## src/rtl/spi_arb_pkg.sv

```systemverilog
// rtl/spi_arb_pkg.sv - shared state encoding, defaults and bounds for the SPI master arbiter
package spi_arb_pkg;

    typedef enum logic [1:0] {
        ST_IDLE  = 2'd0,
        ST_START = 2'd1,
        ST_XFER  = 2'd2
    } arb_state_t;

    localparam int DATA_W_DEFAULT = 8;
    localparam int N_REQ_MIN      = 2;
    localparam int N_REQ_MAX      = 8;

    function automatic int idx_width(input int n);
        return (n > 1) ? $clog2(n) : 1;
    endfunction

endpackage

```

## src/rtl/spi_rr_pick.sv

```systemverilog
// rtl/spi_rr_pick.sv - combinational round-robin picker: first requester after ptr, cyclically
module spi_rr_pick
    import spi_arb_pkg::*;
#(
    parameter int N_REQ = 4,
    localparam int IW   = idx_width(N_REQ)
) (
    input  logic [N_REQ-1:0] req,
    input  logic [IW-1:0]    ptr,
    output logic [N_REQ-1:0] gnt,
    output logic [IW-1:0]    idx,
    output logic             any
);

    int            cand;
    logic [IW-1:0] cand_idx;

    // Scan from ptr+1 around to ptr itself; the first hit wins.
    always_comb begin
        gnt      = '0;
        idx      = '0;
        any      = 1'b0;
        cand     = 0;
        cand_idx = '0;
        for (int off = 1; off <= N_REQ; off++) begin
            cand = int'(ptr) + off;
            if (cand >= N_REQ) begin
                cand = cand - N_REQ;
            end
            cand_idx = IW'(cand);
            if (!any && req[cand_idx]) begin
                any           = 1'b1;
                idx           = cand_idx;
                gnt[cand_idx] = 1'b1;
            end
        end
    end

endmodule

```

## src/rtl/spi_master_arbiter.sv

```systemverilog
// rtl/spi_master_arbiter.sv - round-robin arbiter sharing one spi_master_driver; SPI_ARB_WATCHDOG_EN adds a stuck-busy watchdog
module spi_master_arbiter
    import spi_arb_pkg::*;
#(
    parameter int N_REQ   = 4,
    parameter int DATA_W  = DATA_W_DEFAULT,
    parameter int TIMEOUT = 1023
) (
    input  logic                    clk_i,
    input  logic                    rst_i,
    input  logic [N_REQ-1:0]        req_i,
    input  logic [N_REQ-1:0]        last_i,
    input  logic [N_REQ*DATA_W-1:0] data_in_bi,
    output logic [N_REQ-1:0]        gnt_o,
    output logic [N_REQ-1:0]        done_o,
    output logic [DATA_W-1:0]       data_out_bo,
    output logic                    err_o,
    output logic                    spi_start_o,
    output logic [DATA_W-1:0]       spi_data_bo,
    input  logic                    spi_busy_i,
    input  logic [DATA_W-1:0]       spi_data_bi
);

    localparam int IW = idx_width(N_REQ);

    if (N_REQ < N_REQ_MIN || N_REQ > N_REQ_MAX || TIMEOUT < 1) begin : g_param_check
        $error("spi_master_arbiter: parameter out of range");
    end

    arb_state_t        state_q, state_d;
    logic [N_REQ-1:0]  gnt_d, done_d;
    logic [IW-1:0]     owner_q, owner_d;
    logic [IW-1:0]     ptr_q, ptr_d;
    logic [IW-1:0]     lock_idx_q, lock_idx_d;
    logic              lock_q, lock_d;
    logic              last_q, last_d;
    logic              start_d;
    logic [DATA_W-1:0] tx_d, rx_d;

    logic [N_REQ-1:0]  lock_mask, lock_gnt, norm_gnt, win_gnt;
    logic [IW-1:0]     lock_win, norm_win, win_idx, pick_ptr;
    logic              lock_any, norm_any, win_any, lock_drop;
    logic              wd_hit;

    // A locked owner that stops requesting hands the pointer to itself, so the
    // normal path in the same cycle starts just after it.
    assign lock_mask = lock_q ? (N_REQ'(1) << lock_idx_q) : '0;
    assign lock_drop = lock_q && !req_i[lock_idx_q];
    assign pick_ptr  = lock_drop ? lock_idx_q : ptr_q;

    spi_rr_pick #(.N_REQ(N_REQ)) u_pick_lock (
        .req (req_i & lock_mask),
        .ptr (ptr_q),
        .gnt (lock_gnt),
        .idx (lock_win),
        .any (lock_any)
    );

    spi_rr_pick #(.N_REQ(N_REQ)) u_pick_norm (
        .req (req_i),
        .ptr (pick_ptr),
        .gnt (norm_gnt),
        .idx (norm_win),
        .any (norm_any)
    );

    assign win_gnt = lock_any ? lock_gnt : norm_gnt;
    assign win_idx = lock_any ? lock_win : norm_win;
    assign win_any = lock_any | norm_any;

`ifdef SPI_ARB_WATCHDOG_EN
    localparam int WW = $clog2(TIMEOUT + 1);

    logic [WW-1:0] wd_q;
    logic          err_q;

    assign wd_hit = (state_q != ST_IDLE) && (wd_q == WW'(TIMEOUT - 1));
    assign err_o  = err_q;

    always_ff @(posedge clk_i) begin
        if (rst_i) begin
            wd_q  <= '0;
            err_q <= 1'b0;
        end else begin
            err_q <= wd_hit;
            if (state_q == ST_IDLE) begin
                wd_q <= '0;
            end else begin
                wd_q <= wd_q + 1'b1;
            end
        end
    end
`else
    assign wd_hit = 1'b0;
    assign err_o  = 1'b0;
`endif

    always_comb begin
        state_d    = state_q;
        gnt_d      = gnt_o;
        done_d     = '0;
        owner_d    = owner_q;
        ptr_d      = ptr_q;
        lock_d     = lock_q;
        lock_idx_d = lock_idx_q;
        last_d     = last_q;
        start_d    = spi_start_o;
        tx_d       = spi_data_bo;
        rx_d       = data_out_bo;
        if (wd_hit) begin
            state_d = ST_IDLE;
            start_d = 1'b0;
            gnt_d   = '0;
            lock_d  = 1'b0;
        end else begin
            case (state_q)
                ST_IDLE: begin
                    if (lock_drop) begin
                        lock_d = 1'b0;
                        ptr_d  = lock_idx_q;
                    end
                    if (win_any) begin
                        gnt_d   = win_gnt;
                        owner_d = win_idx;
                        tx_d    = data_in_bi[win_idx*DATA_W +: DATA_W];
                        last_d  = last_i[win_idx];
                        start_d = 1'b1;
                        state_d = ST_START;
                    end
                end
                ST_START: begin
                    if (spi_busy_i) begin
                        start_d = 1'b0;
                        state_d = ST_XFER;
                    end
                end
                ST_XFER: begin
                    if (!spi_busy_i) begin
                        rx_d    = spi_data_bi;
                        done_d  = gnt_o;
                        gnt_d   = '0;
                        state_d = ST_IDLE;
                        // A non-final byte keeps the bus; the final one moves the pointer.
                        if (last_q) begin
                            ptr_d  = owner_q;
                            lock_d = 1'b0;
                        end else begin
                            lock_d     = 1'b1;
                            lock_idx_d = owner_q;
                        end
                    end
                end
                default: state_d = ST_IDLE;
            endcase
        end
    end

    always_ff @(posedge clk_i) begin
        if (rst_i) begin
            state_q     <= ST_IDLE;
            gnt_o       <= '0;
            done_o      <= '0;
            owner_q     <= '0;
            ptr_q       <= IW'(N_REQ - 1);
            lock_q      <= 1'b0;
            lock_idx_q  <= '0;
            last_q      <= 1'b0;
            spi_start_o <= 1'b0;
            spi_data_bo <= '0;
            data_out_bo <= '0;
        end else begin
            state_q     <= state_d;
            gnt_o       <= gnt_d;
            done_o      <= done_d;
            owner_q     <= owner_d;
            ptr_q       <= ptr_d;
            lock_q      <= lock_d;
            lock_idx_q  <= lock_idx_d;
            last_q      <= last_d;
            spi_start_o <= start_d;
            spi_data_bo <= tx_d;
            data_out_bo <= rx_d;
        end
    end

endmodule

```

## config.mk

```make
export PLATFORM = asap7
export DESIGN_NAME = spi_master_arbiter
export DESIGN_NICKNAME = d
export VERILOG_FILES = /design/src/rtl/spi_arb_pkg.sv /design/src/rtl/spi_rr_pick.sv /design/src/rtl/spi_master_arbiter.sv
export SDC_FILE = /design/constraint.sdc
export NUM_CORES = 1
export LEC_CHECK = 0
export BUFFER_PORTS_ARGS = -buffer_cell BUFx2_ASAP7_75t_R
export CAP_MARGIN = 20
export CORE_ASPECT_RATIO = 0.9
export CORE_MARGIN = 0.75
export CORE_UTILIZATION = 55
export CORNER = TC
export CTS_CLUSTER_DIAMETER = 30
export CTS_CLUSTER_SIZE = 16
export DETAILED_ROUTE_END_ITERATION = 8
export PLACE_DENSITY_LB_ADDON = 0.15
export SYNTH_ARGS = -nofsm -noshare
export SYNTH_HDL_FRONTEND = slang
export SYNTH_SLANG_ARGS = --single-unit
```

## constraint.sdc

```tcl
# times in ps, capacitances in fF
create_clock -name clk_i -period 485 [get_ports clk_i]
set_input_delay 48.5 -clock clk_i [delete_from_list [all_inputs] [get_ports clk_i]]
set_output_delay 48.5 -clock clk_i [all_outputs]
set_load 1 [all_outputs]
```

-- Yosys cells after proc, flatten, opt, wreduce, memory -nomap -nowiden
Index checks and enable logic that the tools add are counted.
- register bits after elaboration: 35
- output and inout port bits: 26
- add/subtract/negate cells: 16
- magnitude comparators: 26
- equal/unequal tests: 7
- shift-type cells: 2
- multiplexer cells: 89
- bitwise operators: 11
- reductions and logical operators: 34
- operators by type and width (cell ; count):
    $mux W4 ; 12
    $mux W2 ; 23
    $shiftx A32 B6 Y8 ; 1
    $mux W1 ; 31
    $lt A2 B3 Y1 const B ; 10
    $or A4 B4 Y4 ; 6
    $bmux W1 S2 ; 10
    $ge A3 B3 Y1 const B ; 6
    $reduce_and A3 Y1 ; 6
    $demux W1 S2 ; 8
    $ge A2 B1 Y1 const B ; 8
    $sub A2 B1 Y2 const B ; 8
    $logic_and A1 B1 Y1 ; 15
    $add A2 B2 Y3 const B ; 4
    $ne A2 B2 Y1 const B ; 5
    $add A2 B3 Y4 const B ; 2
    $ge A4 B3 Y1 const B ; 2
    $pmux W4 S2 ; 1
    $logic_not A1 Y1 ; 7
    $add A2 B1 Y3 const B ; 2
    $pmux W2 S3 ; 1
    $and A4 B4 Y4 ; 1
    $pmux W1 S2 ; 2
    $pmux W2 S2 ; 1
    9 further kinds ; 13

-- Logic depth before layout (Yosys ltp)
Gate-level depths: netlist of the first run.
- depth after elaboration: 23
- depth in mapped cells: 12

-- By module
From an unflattened synthesis of the first run, not the netlist that was laid out.
- cells, all modules: 315
- area total of the unflattened synthesis: 36.771 µm²
- by module, submodules not included (module ; times used ; cells each ; area an instance (µm²) ; sequential area each (µm²)):
    spi_master_arbiter ; 1 ; 250 ; 30.239 ; 10.206
    spi_rr_pick at u_pick_lock ; 1 ; 33 ; 3.397 ; 0.000
    spi_rr_pick at u_pick_norm ; 1 ; 32 ; 3.135 ; 0.000

-- Worst setup path before layout of the first run
OpenSTA, ideal clock, no wires.
- path type: register -> register
- start point: reg lock_idx_q[1]
- end point: reg last_q
- setup time: 6.5 ps
- data arrival time: 365.6 ps
- data required time: 478.5 ps
- setup slack: 112.9 ps
- cell stages (with the launch flop): 10
- path buffers: 1
- period minus slack after synthesis: 372.1 ps
- cells stage by stage: DFFHQNx1 NOR2x1 OA211x2 AO211x2 AND2x2 AO32x1 BUFx3 OR3x1 AO22x1 AO221x2
- word-level cells in the longest chain between the ends: 23
- elaborated cells on any way between the ends: 73
- classes of those cells: add/sub: 8; order compare: 4; shift: 1; mux: 43; bitwise: 2; reduce/logical: 15
- RTL lines (item ; RTL line ; RTL):
    start, declared ; spi_master_arbiter.sv:34 ; logic [IW-1:0] lock_idx_q, lock_idx_d;
    start signal, assigned ; spi_master_arbiter.sv:178 ; lock_idx_q <= lock_idx_d;
    $bmux W1 S2 ; spi_master_arbiter.sv:48 ; assign lock_drop = lock_q && !req_i[lock_idx_q];
    $mux W1 (not written as such) ; spi_master_arbiter.sv:48 ;
    $logic_not A1 Y1 ; spi_master_arbiter.sv:48 ;
    $logic_and A1 B1 Y1 ; spi_master_arbiter.sv:48 ;
    $mux W2 ; -- ;
    $add A2 B1 Y3 ; spi_rr_pick.sv:26 ; cand = int'(ptr) + off;
    $ge A3 B3 Y1 / $sub A2 B1 Y2 (equally long branches) ; spi_rr_pick.sv:27, spi_rr_pick.sv:28 ;
    $mux W2 ; spi_rr_pick.sv:27 ; if (cand >= N_REQ) begin
    [7 not listed] ; -- ;
    $logic_and A1 B1 Y1 ; spi_rr_pick.sv:31 ; if (!any && req[cand_idx]) begin
    $mux W1 ; spi_rr_pick.sv:31 ;
    $logic_not A1 Y1 ; spi_rr_pick.sv:31 ;
    $logic_and A1 B1 Y1 ; spi_rr_pick.sv:31 ;
    $mux W2 ; spi_rr_pick.sv:31 ;
    $mux W2 ; spi_master_arbiter.sv:68 ; assign win_idx = lock_any ? lock_win : norm_win;
    $bmux W1 S2 ; spi_master_arbiter.sv:126 ; last_d = last_i[win_idx];
    $mux W1 (not written as such) ; spi_master_arbiter.sv:126 ;
    end signal, assigned ; spi_master_arbiter.sv:179 ; last_q <= last_d;
    end, declared ; spi_master_arbiter.sv:36 ; logic last_q, last_d;
Several ways; a longest one is shown, not always the timed one. The select of a mux whose other input is x is not followed.
A chain may end at the register's enable or synchronous reset.

-- Worst setup path in the final report of the first run
- start point: reg lock_idx_q[0]
- end point: reg spi_data_bo[7]
- word-level cells in the longest chain between the ends: 22
- elaborated cells on any way between the ends: 72
- classes of those cells: add/sub: 8; order compare: 4; shift: 2; mux: 41; bitwise: 2; reduce/logical: 15
- RTL lines (item ; RTL line ; RTL):
    $bmux W1 S2 ; spi_master_arbiter.sv:48 ;
    $mux W1 (not written as such) ; spi_master_arbiter.sv:48 ;
    $logic_not A1 Y1 ; spi_master_arbiter.sv:48 ;
    $logic_and A1 B1 Y1 ; spi_master_arbiter.sv:48 ;
    $mux W2 ; -- ;
    $add A2 B1 Y3 ; spi_rr_pick.sv:26 ;
    $ge A3 B3 Y1 / $sub A2 B1 Y2 (equally long branches) ; spi_rr_pick.sv:27, spi_rr_pick.sv:28 ;
    $mux W2 ; spi_rr_pick.sv:27 ;
    [6 not listed] ; -- ;
    $logic_not A1 Y1 ; spi_rr_pick.sv:31 ;
    $logic_and A1 B1 Y1 ; spi_rr_pick.sv:31 ;
    $mux W1 ; spi_rr_pick.sv:31 ;
    $logic_not A1 Y1 ; spi_rr_pick.sv:31 ;
    $logic_and A1 B1 Y1 ; spi_rr_pick.sv:31 ;
    $mux W2 / $mux W1 (equally long branches) ; spi_rr_pick.sv:31 ;
    $mux W2 / $or A1 B1 Y1 (equally long branches) ; spi_master_arbiter.sv:68, spi_master_arbiter.sv:69 ;
    $shiftx A32 B6 Y8 / $reduce_and A2 Y1 (equally long branches) ; -- ;
    end signal, assigned ; spi_master_arbiter.sv:181 ; spi_data_bo <= tx_d;
    end, declared ; spi_master_arbiter.sv:19 ; output logic [DATA_W-1:0] spi_data_bo,
Several ways; a longest one is shown, not always the timed one. The select of a mux whose other input is x is not followed.

==> flow_summary_export.csv, run 1 <==
group,metric,value,unit
synth,yosysUniqueCellTypes,35,
route,wl_m3,358,um
worst_setup_path,slowest_delay,87,ps
synth,syn_inst,314,
power_and_ir_drop,switchingPower,0.0821,mW
worst_setup_path,cp.arrival,459,ps
power_and_ir_drop,clockPowerShare,0.245,
floorplanning,rows,29,
final_layout,layout-drive-gt1-share,0.454,
final_layout,nets,429,
global_route,gr-usage-all-layers,0.0998,
synth,yosys_warnings,1,
sta,fmax,2.38,GHz
sta,setup_viol,0,
sta,drv_slew,0,
worst_setup_path,worstPathCellList,"INVx2, AO21x1, AO211x2, AND2x2, AO32x1, OA31x2, AO221x1, AO32x1",
worst_setup_path,slowest_stage,"DFFHQNx1",
worst_setup_path,crit_buf_inv,1,
floorplanning,initial_core_util,0.560,
clocking,cts_made_buffers,5,
route,drc_errors,0,
sta,final.setup.tns,0,ps
global_route,grt_max_degree,27,
synth,synth_nets,365,
floorplanning,core_area,68.5,um^2
route,drt_wl_total,792,um
worst_setup_path,crit_fanout,9,
synth,ys_seq_area_frac,0.266,
route,topRoutingLayerUsed,"M5",
job,maxCapViolations,0,
power_and_ir_drop,seq_power_share,0.403,
floorplanning,die_area,97.1,um^2
worst_setup_path,crit_top_cell,"AO32x1",
sta,min_period,420,ps
synth,syn_avg_cell_area,0.122,um^2
sta,hold_viol_final,0,
clocking,postCtsSetupRepairBufs,0,
route,wl_m2,317,um
route,ant_nets,0,
power_and_ir_drop,switching_share,0.318,
clocking,clock_latency,53,ps
worst_setup_path,crit_family,"compound AO/OA/AOI/OAI gates",
route,drtIter0Drc,110,
global_route,grt_pass1_wl,1280,um
clocking,h-tree-depth,2,
sta,slew_headroom,0.679,
final_layout,fin_util,0.653,
floorplanning,io-pin-count,77,
synth,ys_ff_latch,35,
worst_setup_path,critical_path_class,"reg -> reg",
synth,syn_area,38.4,um^2
power_and_ir_drop,internal_power,0.176,mW
sta,worst_slew_pin_slew,103,ps
final_layout,antenna_cells,0,
power_and_ir_drop,combPwrFrac,0.353,
route,wl_m4,87,um
floorplanning,die_w,10.3,um
worst_setup_path,critPathRequiredTime,524,ps
clocking,cts_buffer_depth,2,
clocking,post_cts_resized,0,
route,wire_per_inst,1.81,um
worst_setup_path,critical_path.endpoint_type,"flip-flop",
route,num_vias,3149,
power_and_ir_drop,vdd_drop_max,0.00179,V
sta,clock-skew-final,4.91,ps
floorplanning,die_height,9.42,um
place,portBuffers,75,
status,status,"completed",
clocking,root_buffer,"BUFx2",
global_route,grt_overflow,0,
global_route,grt_pass1_vias,2909,
final_layout,fill_cells,405,
final_layout,syn2layout_area_growth,16.5,%
min_path,hp-class,"in -> reg",
clocking,clk_pin_slew_worst_paths,36,ps
route,drt-vias-per-instance,7.21,
worst_setup_path,start_kind,"flip-flop",
place,gp_congestion,0.557,
clocking,tritoncts,"built",
route,dr.pass1.iters,4,
sta,period_share,0.865,
power_and_ir_drop,leakagePower,37.2,nW
sta,rsz0062_at_grt,"false",
place,hpwlAfterDp,625,um
clocking,cts.hold.buffers_added,0,
power_and_ir_drop,p_per_area,5770,nW/um^2
clocking,cts.sinks,35,
cell usage after synthesis:
cell type / n / share of area
BUFx4f: 2 / 0.0061
AO221x2: 2 / 0.0084
XOR2x2: 1 / 0.0042
OR2x2: 4 / 0.0091
AND2x4: 1 / 0.0038
DFFHQNx1: 35 / 0.27
BUFx3: 1 / 0.0023
INVx2: 1 / 0.0015
TIELOx1: 1 / 0.0011
AO21x1: 18 / 0.041
NOR2x1: 9 / 0.021
OA21x2: 10 / 0.027
AND2x2: 33 / 0.075
OA211x2: 21 / 0.064
NAND2x1: 12 / 0.027
AND3x1: 17 / 0.039
OA31x2: 6 / 0.034
OAI22x1: 1 / 0.0038
BUFx2: 14 / 0.027
BUFx6f: 6 / 0.023
AO221x1: 13 / 0.049
AO32x2: 1 / 0.0034
AOI211x1: 3 / 0.014
OAI21x1: 7 / 0.021
AND2x6: 1 / 0.0046
AO211x2: 2 / 0.012
AO22x1: 5 / 0.017
AOI22x1: 1 / 0.0038
NAND3x1: 1 / 0.0042
AO32x1: 10 / 0.030
INVx1: 41 / 0.047
AOI221x1: 8 / 0.043
OR3x1: 16 / 0.036
OA22x2: 1 / 0.0038
AOI21x1: 9 / 0.027
registers in the layout, summed over array words and instances (netlist names), 2 cells and up:
name,flops
done_o,4
gnt_o,4
ptr_q,2
owner_q,2
spi_data_bo,8
lock_idx_q,2
state_q,2
data_out_bo,8
layer usage:
| metal | global-route usage | vias to the layer above |
|---|---|---|
| M5 | 0.0288 | 0 |
| M4 | 0.0230 | 45 |
| M6 | 0 | 0 |
| M3 | 0.188 | 215 |
| M7 | 0 | - |
| M1 | - | 1262 |
| M2 | 0.244 | 1627 |
per-stage QoR:
| step | instance area [um^2] | hold slack (ps) | setup slack, ps | power [mW] | cells |
|---|---|---|---|---|---|
| 2_1_floorplan | 38.4 | 61.0 | 113 | 0.182 | 314 |
| 3_3_place_gp | 43.8 | 62.8 | 81.8 | 0.198 | 429 |
| 3_5_place_dp | 43.8 | 62.1 | 74.8 | 0.198 | 429 |
| 4_1_cts | 44.7 | 14.3 | 71.4 | 0.259 | 437 |
| 5_1_grt | 44.7 | 13.4 | 53.1 | 0.266 | 437 |
| 6_report | 44.7 | 14.3 | 65.4 | 0.258 | 437 |
final timing paths:
| check | slack (ps) | cells after the start | start | to |
|---|---|---|---|---|
| hold reg to reg | 56 | 2 | gnt_o[3]$_SDFFE_PP0P_ | done_o[3]$_SDFF_PP0_ |
| hold / removal | 14 | 2 | rst_i | owner_q[1]$_SDFFE_PP0P_ |
| setup reg to reg | 65 | 8 | lock_idx_q[0]$_SDFFE_PP0P_ | spi_data_bo[7]$_SDFFE_PP0P_ |
| setup / recovery | 65 | 8 | lock_idx_q[0]$_SDFFE_PP0P_ | spi_data_bo[7]$_SDFFE_PP0P_ |
power groups by stage:
stage	logic, mW	registers, mW	clock network [mW]
6_report	0.0910	0.104	0.0631
3_5_place_dp	0.0909	0.108	0
3_3_place_gp	0.0907	0.107	0
4_1_cts	0.0912	0.104	0.0637
2_1_floorplan	0.0758	0.106	0
5_1_grt	0.0958	0.104	0.0663
worst register-to-register path: cells and delay by family (launching register included):
kind                   cells  stage delay [ps]
DFF                        1               87
AOI/OAI and AO/OA          6              247
buffers and inverters      1               32
and+or+nand+nor            1               40
cell usage in the layout (no fill, tap or decap), types with 2 or more instances in the layout:
master	count
AOI221x1	8
AO221x2	2
DFFHQNx1	35
AND3x1	17
INVx1	41
AOI211x1	3
OA21x2	10
BUFx2	80
AO21x1	18
BUFx3	5
AO211x2	2
AO221x1	13
AOI21x1	9
OA31x2	6
AO22x1	5
OR3x1	16
OA211x2	21
NOR2x1	9
AND2x2	33
NAND2x1	12
AO32x1	10
INVx3	2
OAI21x1	7
OR2x2	4
layout make-up:
class                      count  area [um^2]  share of cell area
timing repair buffer          80         5.90               0.132
sequential                    35         10.2               0.228
multi-input combinational    213         24.1               0.538
tie                            1       0.0437            0.000978
clock buffer                   6        0.802              0.0179
inverter                      42         1.85              0.0414
tap                           58         1.69              0.0378
clock inverter                 2        0.146             0.00326
cells by family (layout without fill, tap and decap cells):
group,after synthesis,after routing,share of synthesized area
AOI/OAI and AO/OA,118,118,0.403
xor gates and xnor gates,1,1,0.00418
buffers and inverters,65,130,0.106
DFF,35,35,0.266
other,1,1,0.00114
and+or+nand+nor,94,94,0.220
Note: power is estimated with default switching activity, not from simulation.
==> run 2: changes to the inputs <==
==> constraint.sdc (replaced) <==
# times in ps, capacitances in fF
create_clock -name clk_i -period 485 [get_ports clk_i]
set_input_delay 24.25 -clock clk_i [delete_from_list [all_inputs] [get_ports clk_i]]
set_output_delay 24.25 -clock clk_i [all_outputs]
set_load 1 [all_outputs]
==> run 2 against run 1 <==
Net effect: via count is essentially flat; cell count is 0.46% higher; die area did not move; sequential share of layout area up 0.090 points; count of clock-buffer cells in the layout is 1 lower; combinational power is 0.5% higher; non-clock buffer count rose by 2; core utilization is 0.26 points lower; fmax decreased by 8.6%.
==> flow_summary_export.csv, run 2 (synthesis gave the netlist of run 1 again) <==
group,metric,value,unit
power_and_ir_drop,vdd_drop_max,0.00139,V
place,gp_congestion,0.557,
power_and_ir_drop,leakagePower,36.7,nW
worst_setup_path,worstSetupStartpoint,"lock_idx_q[0]$_SDFFE_PP0P_",
sta,worst_slew_pin_slew,168,ps
global_route,m4_usage,0.0324,
route,drt-vias-per-instance,7.18,
route,drc_errors,0,
worst_setup_path,start_kind,"flip-flop",
final_layout,top_regs,"data_out_bo (8), spi_data_bo (8)",
worst_setup_path,slowest_delay,89,ps
final_layout,nets,431,
worst_setup_path,critical_path.endpoint_type,"flip-flop",
global_route,busiest_layer,"M2",
route,num_vias,3150,
clocking,cts_buffer_depth,2,
clocking,cts_made_buffers,5,
route,wl_m2,311,um
route,wl_m3,362,um
route,dr.pass1.iters,4,
route,drt_wl_total,806,um
final_layout,layout_commonest_cell,"BUFx2",
floorplanning,io-pin-count,77,
worst_setup_path,worstPathCellList,"INVx2, AO21x1, AO211x2, AO21x1, AOI221x1, AO32x2, AND2x2, AOI221x1, BUFx2",
floorplanning,initial_core_util,0.560,
final_layout,antenna_cells,0,
sta,period_share,0.947,
floorplanning,die_w,10.3,um
final_layout,fill_cells,397,
global_route,use_m3,0.189,
worst_setup_path,reg2reg_from,"lock_idx_q[0]$_SDFFE_PP0P_",
final_layout,syn2layout_area_growth,16.0,%
final_layout,fin_util,0.650,
floorplanning,die_area,97.1,um^2
worst_setup_path,slowest_stage,"DFFHQNx1",
worst_setup_path,cp.arrival,502,ps
min_path,hp-class,"in -> reg",
final_layout,final_cell_mix,"BUFx2, INVx1, DFFHQNx1, AND2x2, OA211x2",
sta,setup_viol,0,
clocking,root_buffer,"BUFx2",
sta,fmax,2.18,GHz
global_route,gr-usage-all-layers,0.103,
route,wire_per_inst,1.84,um
sta,final.setup.tns,0,ps
worst_setup_path,critical_path_class,"reg -> reg",
global_route,grt_pass1_wl,1300,um
final_layout,multiInputGateArea,24.1,um^2
floorplanning,rows,29,
final_layout,layout-drive-gt1-share,0.457,
global_route,grt_overflow,0,
clocking,tritoncts,"built",
route,drtIter0Drc,92,
floorplanning,die_height,9.42,um
final_layout,seqCellArea,10.2,um^2
clocking,post_cts_resized,0,
power_and_ir_drop,p_per_area,5460,nW/um^2
worst_setup_path,timing.rr.end,"spi_data_bo[6]$_SDFFE_PP0P_",
clocking,cts.sinks,35,
route,wl_m4,100,um
sta,drv_slew,0,
clocking,clk_pin_slew_worst_paths,41,ps
job,maxCapViolations,0,
worst_setup_path,critPathRequiredTime,528,ps
sta,clock-skew-final,6.56,ps
worst_setup_path,crit_fanout,10,
sta,hold_viol_final,0,
global_route,use_m2,0.249,
place,portBuffers,75,
route,ant_nets,0,
global_route,grt_pass1_vias,2968,
sta,rsz0062_at_grt,"false",
sta,slew_headroom,0.475,
place,hpwlAfterDp,629,um
floorplanning,core_area,68.5,um^2
sta,min_period,459,ps
status,status,"completed",
worst_setup_path,worst_r2r_path_depth,9,
worst_setup_path,cp-endpoint,"spi_data_bo[6]$_SDFFE_PP0P_",
clocking,clock_latency,56,ps
clocking,h-tree-depth,2,
global_route,grt_max_degree,27,
worst_setup_path,ff2ff_setup_slack,26,ps
-- run 2: cell count changes in the layout (fill, tap and decap cells not counted), sizes merged --
cell	delta
INV	+1
BUF	+1
-- run 2: layout make-up --
class / instances / share of cell area
Clock buffer: 5 / 0.00819
Clock inverter: 3 / 0.00655
Inverter: 42 / 0.0416
Multi-Input combinational cell: 213 / 0.540
Sequential cell: 35 / 0.229
Tap cell: 58 / 0.0380
Tie cell: 1 / 0.000982
Timing Repair Buffer: 82 / 0.135
-- run 2: per-stage QoR --
stage	worst slack (ps)	hold WS, ps	instance area (um^2)	cells	power [mW]
2_1_floorplan	113	36.8	38.4	314	0.182
3_3_place_gp	57.2	51.4	43.6	427	0.197
3_5_place_dp	46.5	51.9	43.6	427	0.198
4_1_cts	36.2	1.29	44.5	438	0.243
5_1_grt	8.07	1.18	44.5	439	0.252
6_report	25.9	2.86	44.5	439	0.243
-- run 2: power by group --
part           internal, mW  switching (mW)  total (mW)
sequential           0.0974         0.00646       0.104
combinational        0.0457          0.0458      0.0915
clock                0.0142          0.0337      0.0479
total                 0.157          0.0859       0.243
-- run 2: routing by layer --
metal | part of all wire | vias up
M3 | 0.45 | 244
M1 | - | 1266
M5 | 0.040 | 0
M6 | 0 | 0
M4 | 0.12 | 49
M2 | 0.39 | 1591
M7 | 0 | -
-- run 2: critical path: cells and delay by family (launching register included) --
kind	cells	cell delay [ps]
buffers and inverters	2	51
DFF	1	89
and+or+nand+nor	1	27
AOI/OAI and AO/OA	6	275
-- run 2: timing repair --
action                    4_1_cts  5_1_grt
hold buffers                    3        1
hold endpoints to repair        3        1
setup buffers                   0        0
-- run 2: worst min path at each step --
stage / start / endpoint / slack (ps) / cells past startpoint
floorplan: data_in_bi[6] / spi_data_bo[6]$_SDFFE_PP0P_ / 37 / 2
global placement: rst_i / lock_q$_SDFFE_PP0P_ / 51 / 2
detailed placement: rst_i / lock_q$_SDFFE_PP0P_ / 52 / 2
CTS: spi_busy_i / state_q[1]$_SDFFE_PP0P_ / 1 / 2
global route: rst_i / lock_q$_SDFFE_PP0P_ / 1 / 3
finish: rst_i / owner_q[1]$_SDFFE_PP0P_ / 3 / 3
==> run 3: changes to the inputs <==
PLACE_DENSITY = 0.93   (was not set)
PLACE_DENSITY_LB_ADDON = not set   (was 0.15)
==> run 3 against run 2 <==
Net effect: sequential power hardly changed; combinational power hardly changed; non-clock buffer count stayed put; worst hold slack better by 5.3 ps; fmax hardly changed; first-iteration DRC count is 24% higher; flip-flop and latch count stayed put; via count is 3.8% higher; clock power is 0.8% higher; total power hardly changed; count of clock-buffer cells in the layout stayed put; critical endpoint unchanged.
==> flow_summary_export.csv, run 3 (synthesis gave the netlist of run 1 again) <==
group,metric,value,unit
worst_setup_path,crit_fanout,10,
sta,worst_slew_pin_slew,168,ps
worst_setup_path,ff2ff_setup_slack,25,ps
global_route,grt_max_degree,27,
floorplanning,core_area,68.5,um^2
power_and_ir_drop,combPwrFrac,0.375,
sta,min_period,460,ps
final_layout,final_cell_mix,"BUFx2, INVx1, DFFHQNx1, AND2x2, OA211x2",
place,hpwlAfterDp,644,um
route,wire_per_inst,1.86,um
clocking,root_buffer,"BUFx2",
final_layout,seqCellArea,10.2,um^2
clocking,clk_pin_slew_worst_paths,40,ps
worst_setup_path,critical_path.endpoint_type,"flip-flop",
min_path,holdPathEnd,"spi_data_bo[1]$_SDFFE_PP0P_",
floorplanning,die_height,9.42,um
power_and_ir_drop,leakagePower,36.6,nW
final_layout,layout-drive-gt1-share,0.457,
route,dr.pass1.iters,4,
clocking,clock_latency,55,ps
final_layout,top_regs,"data_out_bo (8), spi_data_bo (8)",
clocking,cts.sinks,35,
route,drt_wl_total,818,um
floorplanning,die_w,10.3,um
floorplanning,rows,29,
power_and_ir_drop,internal_power,0.157,mW
sta,final.setup.tns,0,ps
worst_setup_path,start_kind,"flip-flop",
global_route,gr-usage-all-layers,0.101,
sta,slew_headroom,0.475,
place,placedCellCount,426,
final_layout,multiInputGateArea,24.1,um^2
sta,period_share,0.947,
worst_setup_path,timing.rr.end,"spi_data_bo[6]$_SDFFE_PP0P_",
worst_setup_path,critPathRequiredTime,529,ps
sta,drv_slew,0,
power_and_ir_drop,switching_share,0.355,
floorplanning,initial_core_util,0.560,
sta,hold_viol_final,0,
sta,fin_hold_ws,8.18,ps
global_route,grt_pass1_vias,2960,
worst_setup_path,cp.arrival,504,ps
final_layout,fill_cells,341,
floorplanning,die_area,97.1,um^2
power_and_ir_drop,seq_power_share,0.426,
status,status,"completed",
sta,rsz0062_at_grt,"false",
job,maxCapViolations,0,
clocking,cts_buffer_depth,2,
final_layout,nets,431,
power_and_ir_drop,vdd_drop_max,0.00179,V
min_path,holdPathStages,3,
worst_setup_path,worst_r2r_path_depth,9,
final_layout,syn2layout_area_growth,16.0,%
route,num_vias,3271,
final_layout,antenna_cells,0,
min_path,min_from,"data_in_bi[25]",
power_and_ir_drop,p_per_area,5470,nW/um^2
place,gp_congestion,0.579,
power_and_ir_drop,switchingPower,0.0865,mW
power_and_ir_drop,total_power,0.243,mW
clocking,tritoncts,"built",
floorplanning,io-pin-count,77,
worst_setup_path,worstSetupStartpoint,"lock_idx_q[0]$_SDFFE_PP0P_",
route,drt-vias-per-instance,7.45,
worst_setup_path,critical_path_class,"reg -> reg",
min_path,hp-class,"in -> reg",
global_route,grt_pass1_wl,1280,um
power_and_ir_drop,clockPowerShare,0.199,
global_route,grt_overflow,0,
clocking,postCtsSetupRepairBufs,0,
route,ant_nets,0,
sta,fmax,2.18,GHz
clocking,h-tree-depth,2,
sta,clock-skew-final,5.51,ps
clocking,cts_made_buffers,5,
final_layout,layout_commonest_cell,"BUFx2",
worst_setup_path,reg2reg_from,"lock_idx_q[0]$_SDFFE_PP0P_",
route,drtIter0Drc,114,
route,drc_errors,0,
sta,setup_viol,0,
final_layout,final_cells,439,
place,portBuffers,75,
run 3: area by class of cell:
type | count | area share
timing repair buffer | 82 | 0.135
inverter | 42 | 0.0416
clock inverter | 3 | 0.00655
clock buffer | 5 | 0.00819
sequential | 35 | 0.229
tap | 58 | 0.0380
multi-input combinational | 213 | 0.540
tie | 1 | 0.000983
run 3: metrics by stage:
| stage | area [um^2] | setup slack (ps) | utilization |
|---|---|---|---|
| floorplan | 38.4 | 113 | - |
| global placement | 43.5 | 61.0 | 0.635 |
| detailed placement | 43.5 | 50.8 | 0.635 |
| CTS | 44.4 | 39.5 | 0.648 |
| global route | 44.5 | 14.4 | 0.650 |
| finish | 44.5 | 25.5 | 0.650 |
run 3: power by group through the flow:
stage	Sequential, mW	Clock, mW	Combinational, mW
after floorplan	0.106	0	0.0758
after global placement	0.107	0	0.0878
after detailed placement	0.108	0	0.0891
after CTS	0.104	0.0480	0.0900
after global routing	0.104	0.0508	0.0952
final	0.104	0.0483	0.0914
run 3: routing by layer:
layer / share of wire / GRT usage / wire length [um] / vias up
M1: - / - / - / 1266
M2: 0.35 / 0.229 / 287 / 1682
M3: 0.49 / 0.204 / 402 / 267
M4: 0.12 / 0.0255 / 99 / 56
M5: 0.035 / 0.0292 / 29 / 0
M6: 0 / 0 / 0 / 0
M7: 0 / 0 / 0 / -
run 3: how the worst max path moves through the flow:
| stage | to | slack [ps] | cells past startpoint |
|---|---|---|---|
| 5_1_grt | spi_data_bo[6]$_SDFFE_PP0P_ | 14 | 9 |
| 2_1_floorplan | last_q$_SDFFE_PP0P_ | 113 | 9 |
| 3_3_place_gp | spi_data_bo[7]$_SDFFE_PP0P_ | 61 | 8 |
| 4_1_cts | spi_data_bo[6]$_SDFFE_PP0P_ | 39 | 9 |
| 6_report | spi_data_bo[6]$_SDFFE_PP0P_ | 25 | 9 |
| 3_5_place_dp | spi_data_bo[7]$_SDFFE_PP0P_ | 51 | 8 |
run 3: timing repair:
action | in CTS | in global routing
hold buffers | 3 | 2
gates resized for setup | 0 | 0
endpoints found under the hold margin | 3 | 2
run 3: critical path, stage by stage, from the launching register on:
cell	delay, ps
DFFHQNx1	89
INVx2	31
AO21x1	46
AO211x2	41
AO21x1	56
AOI221x1	53
AO32x2	62
AND2x2	28
AOI221x1	17
BUFx2	21
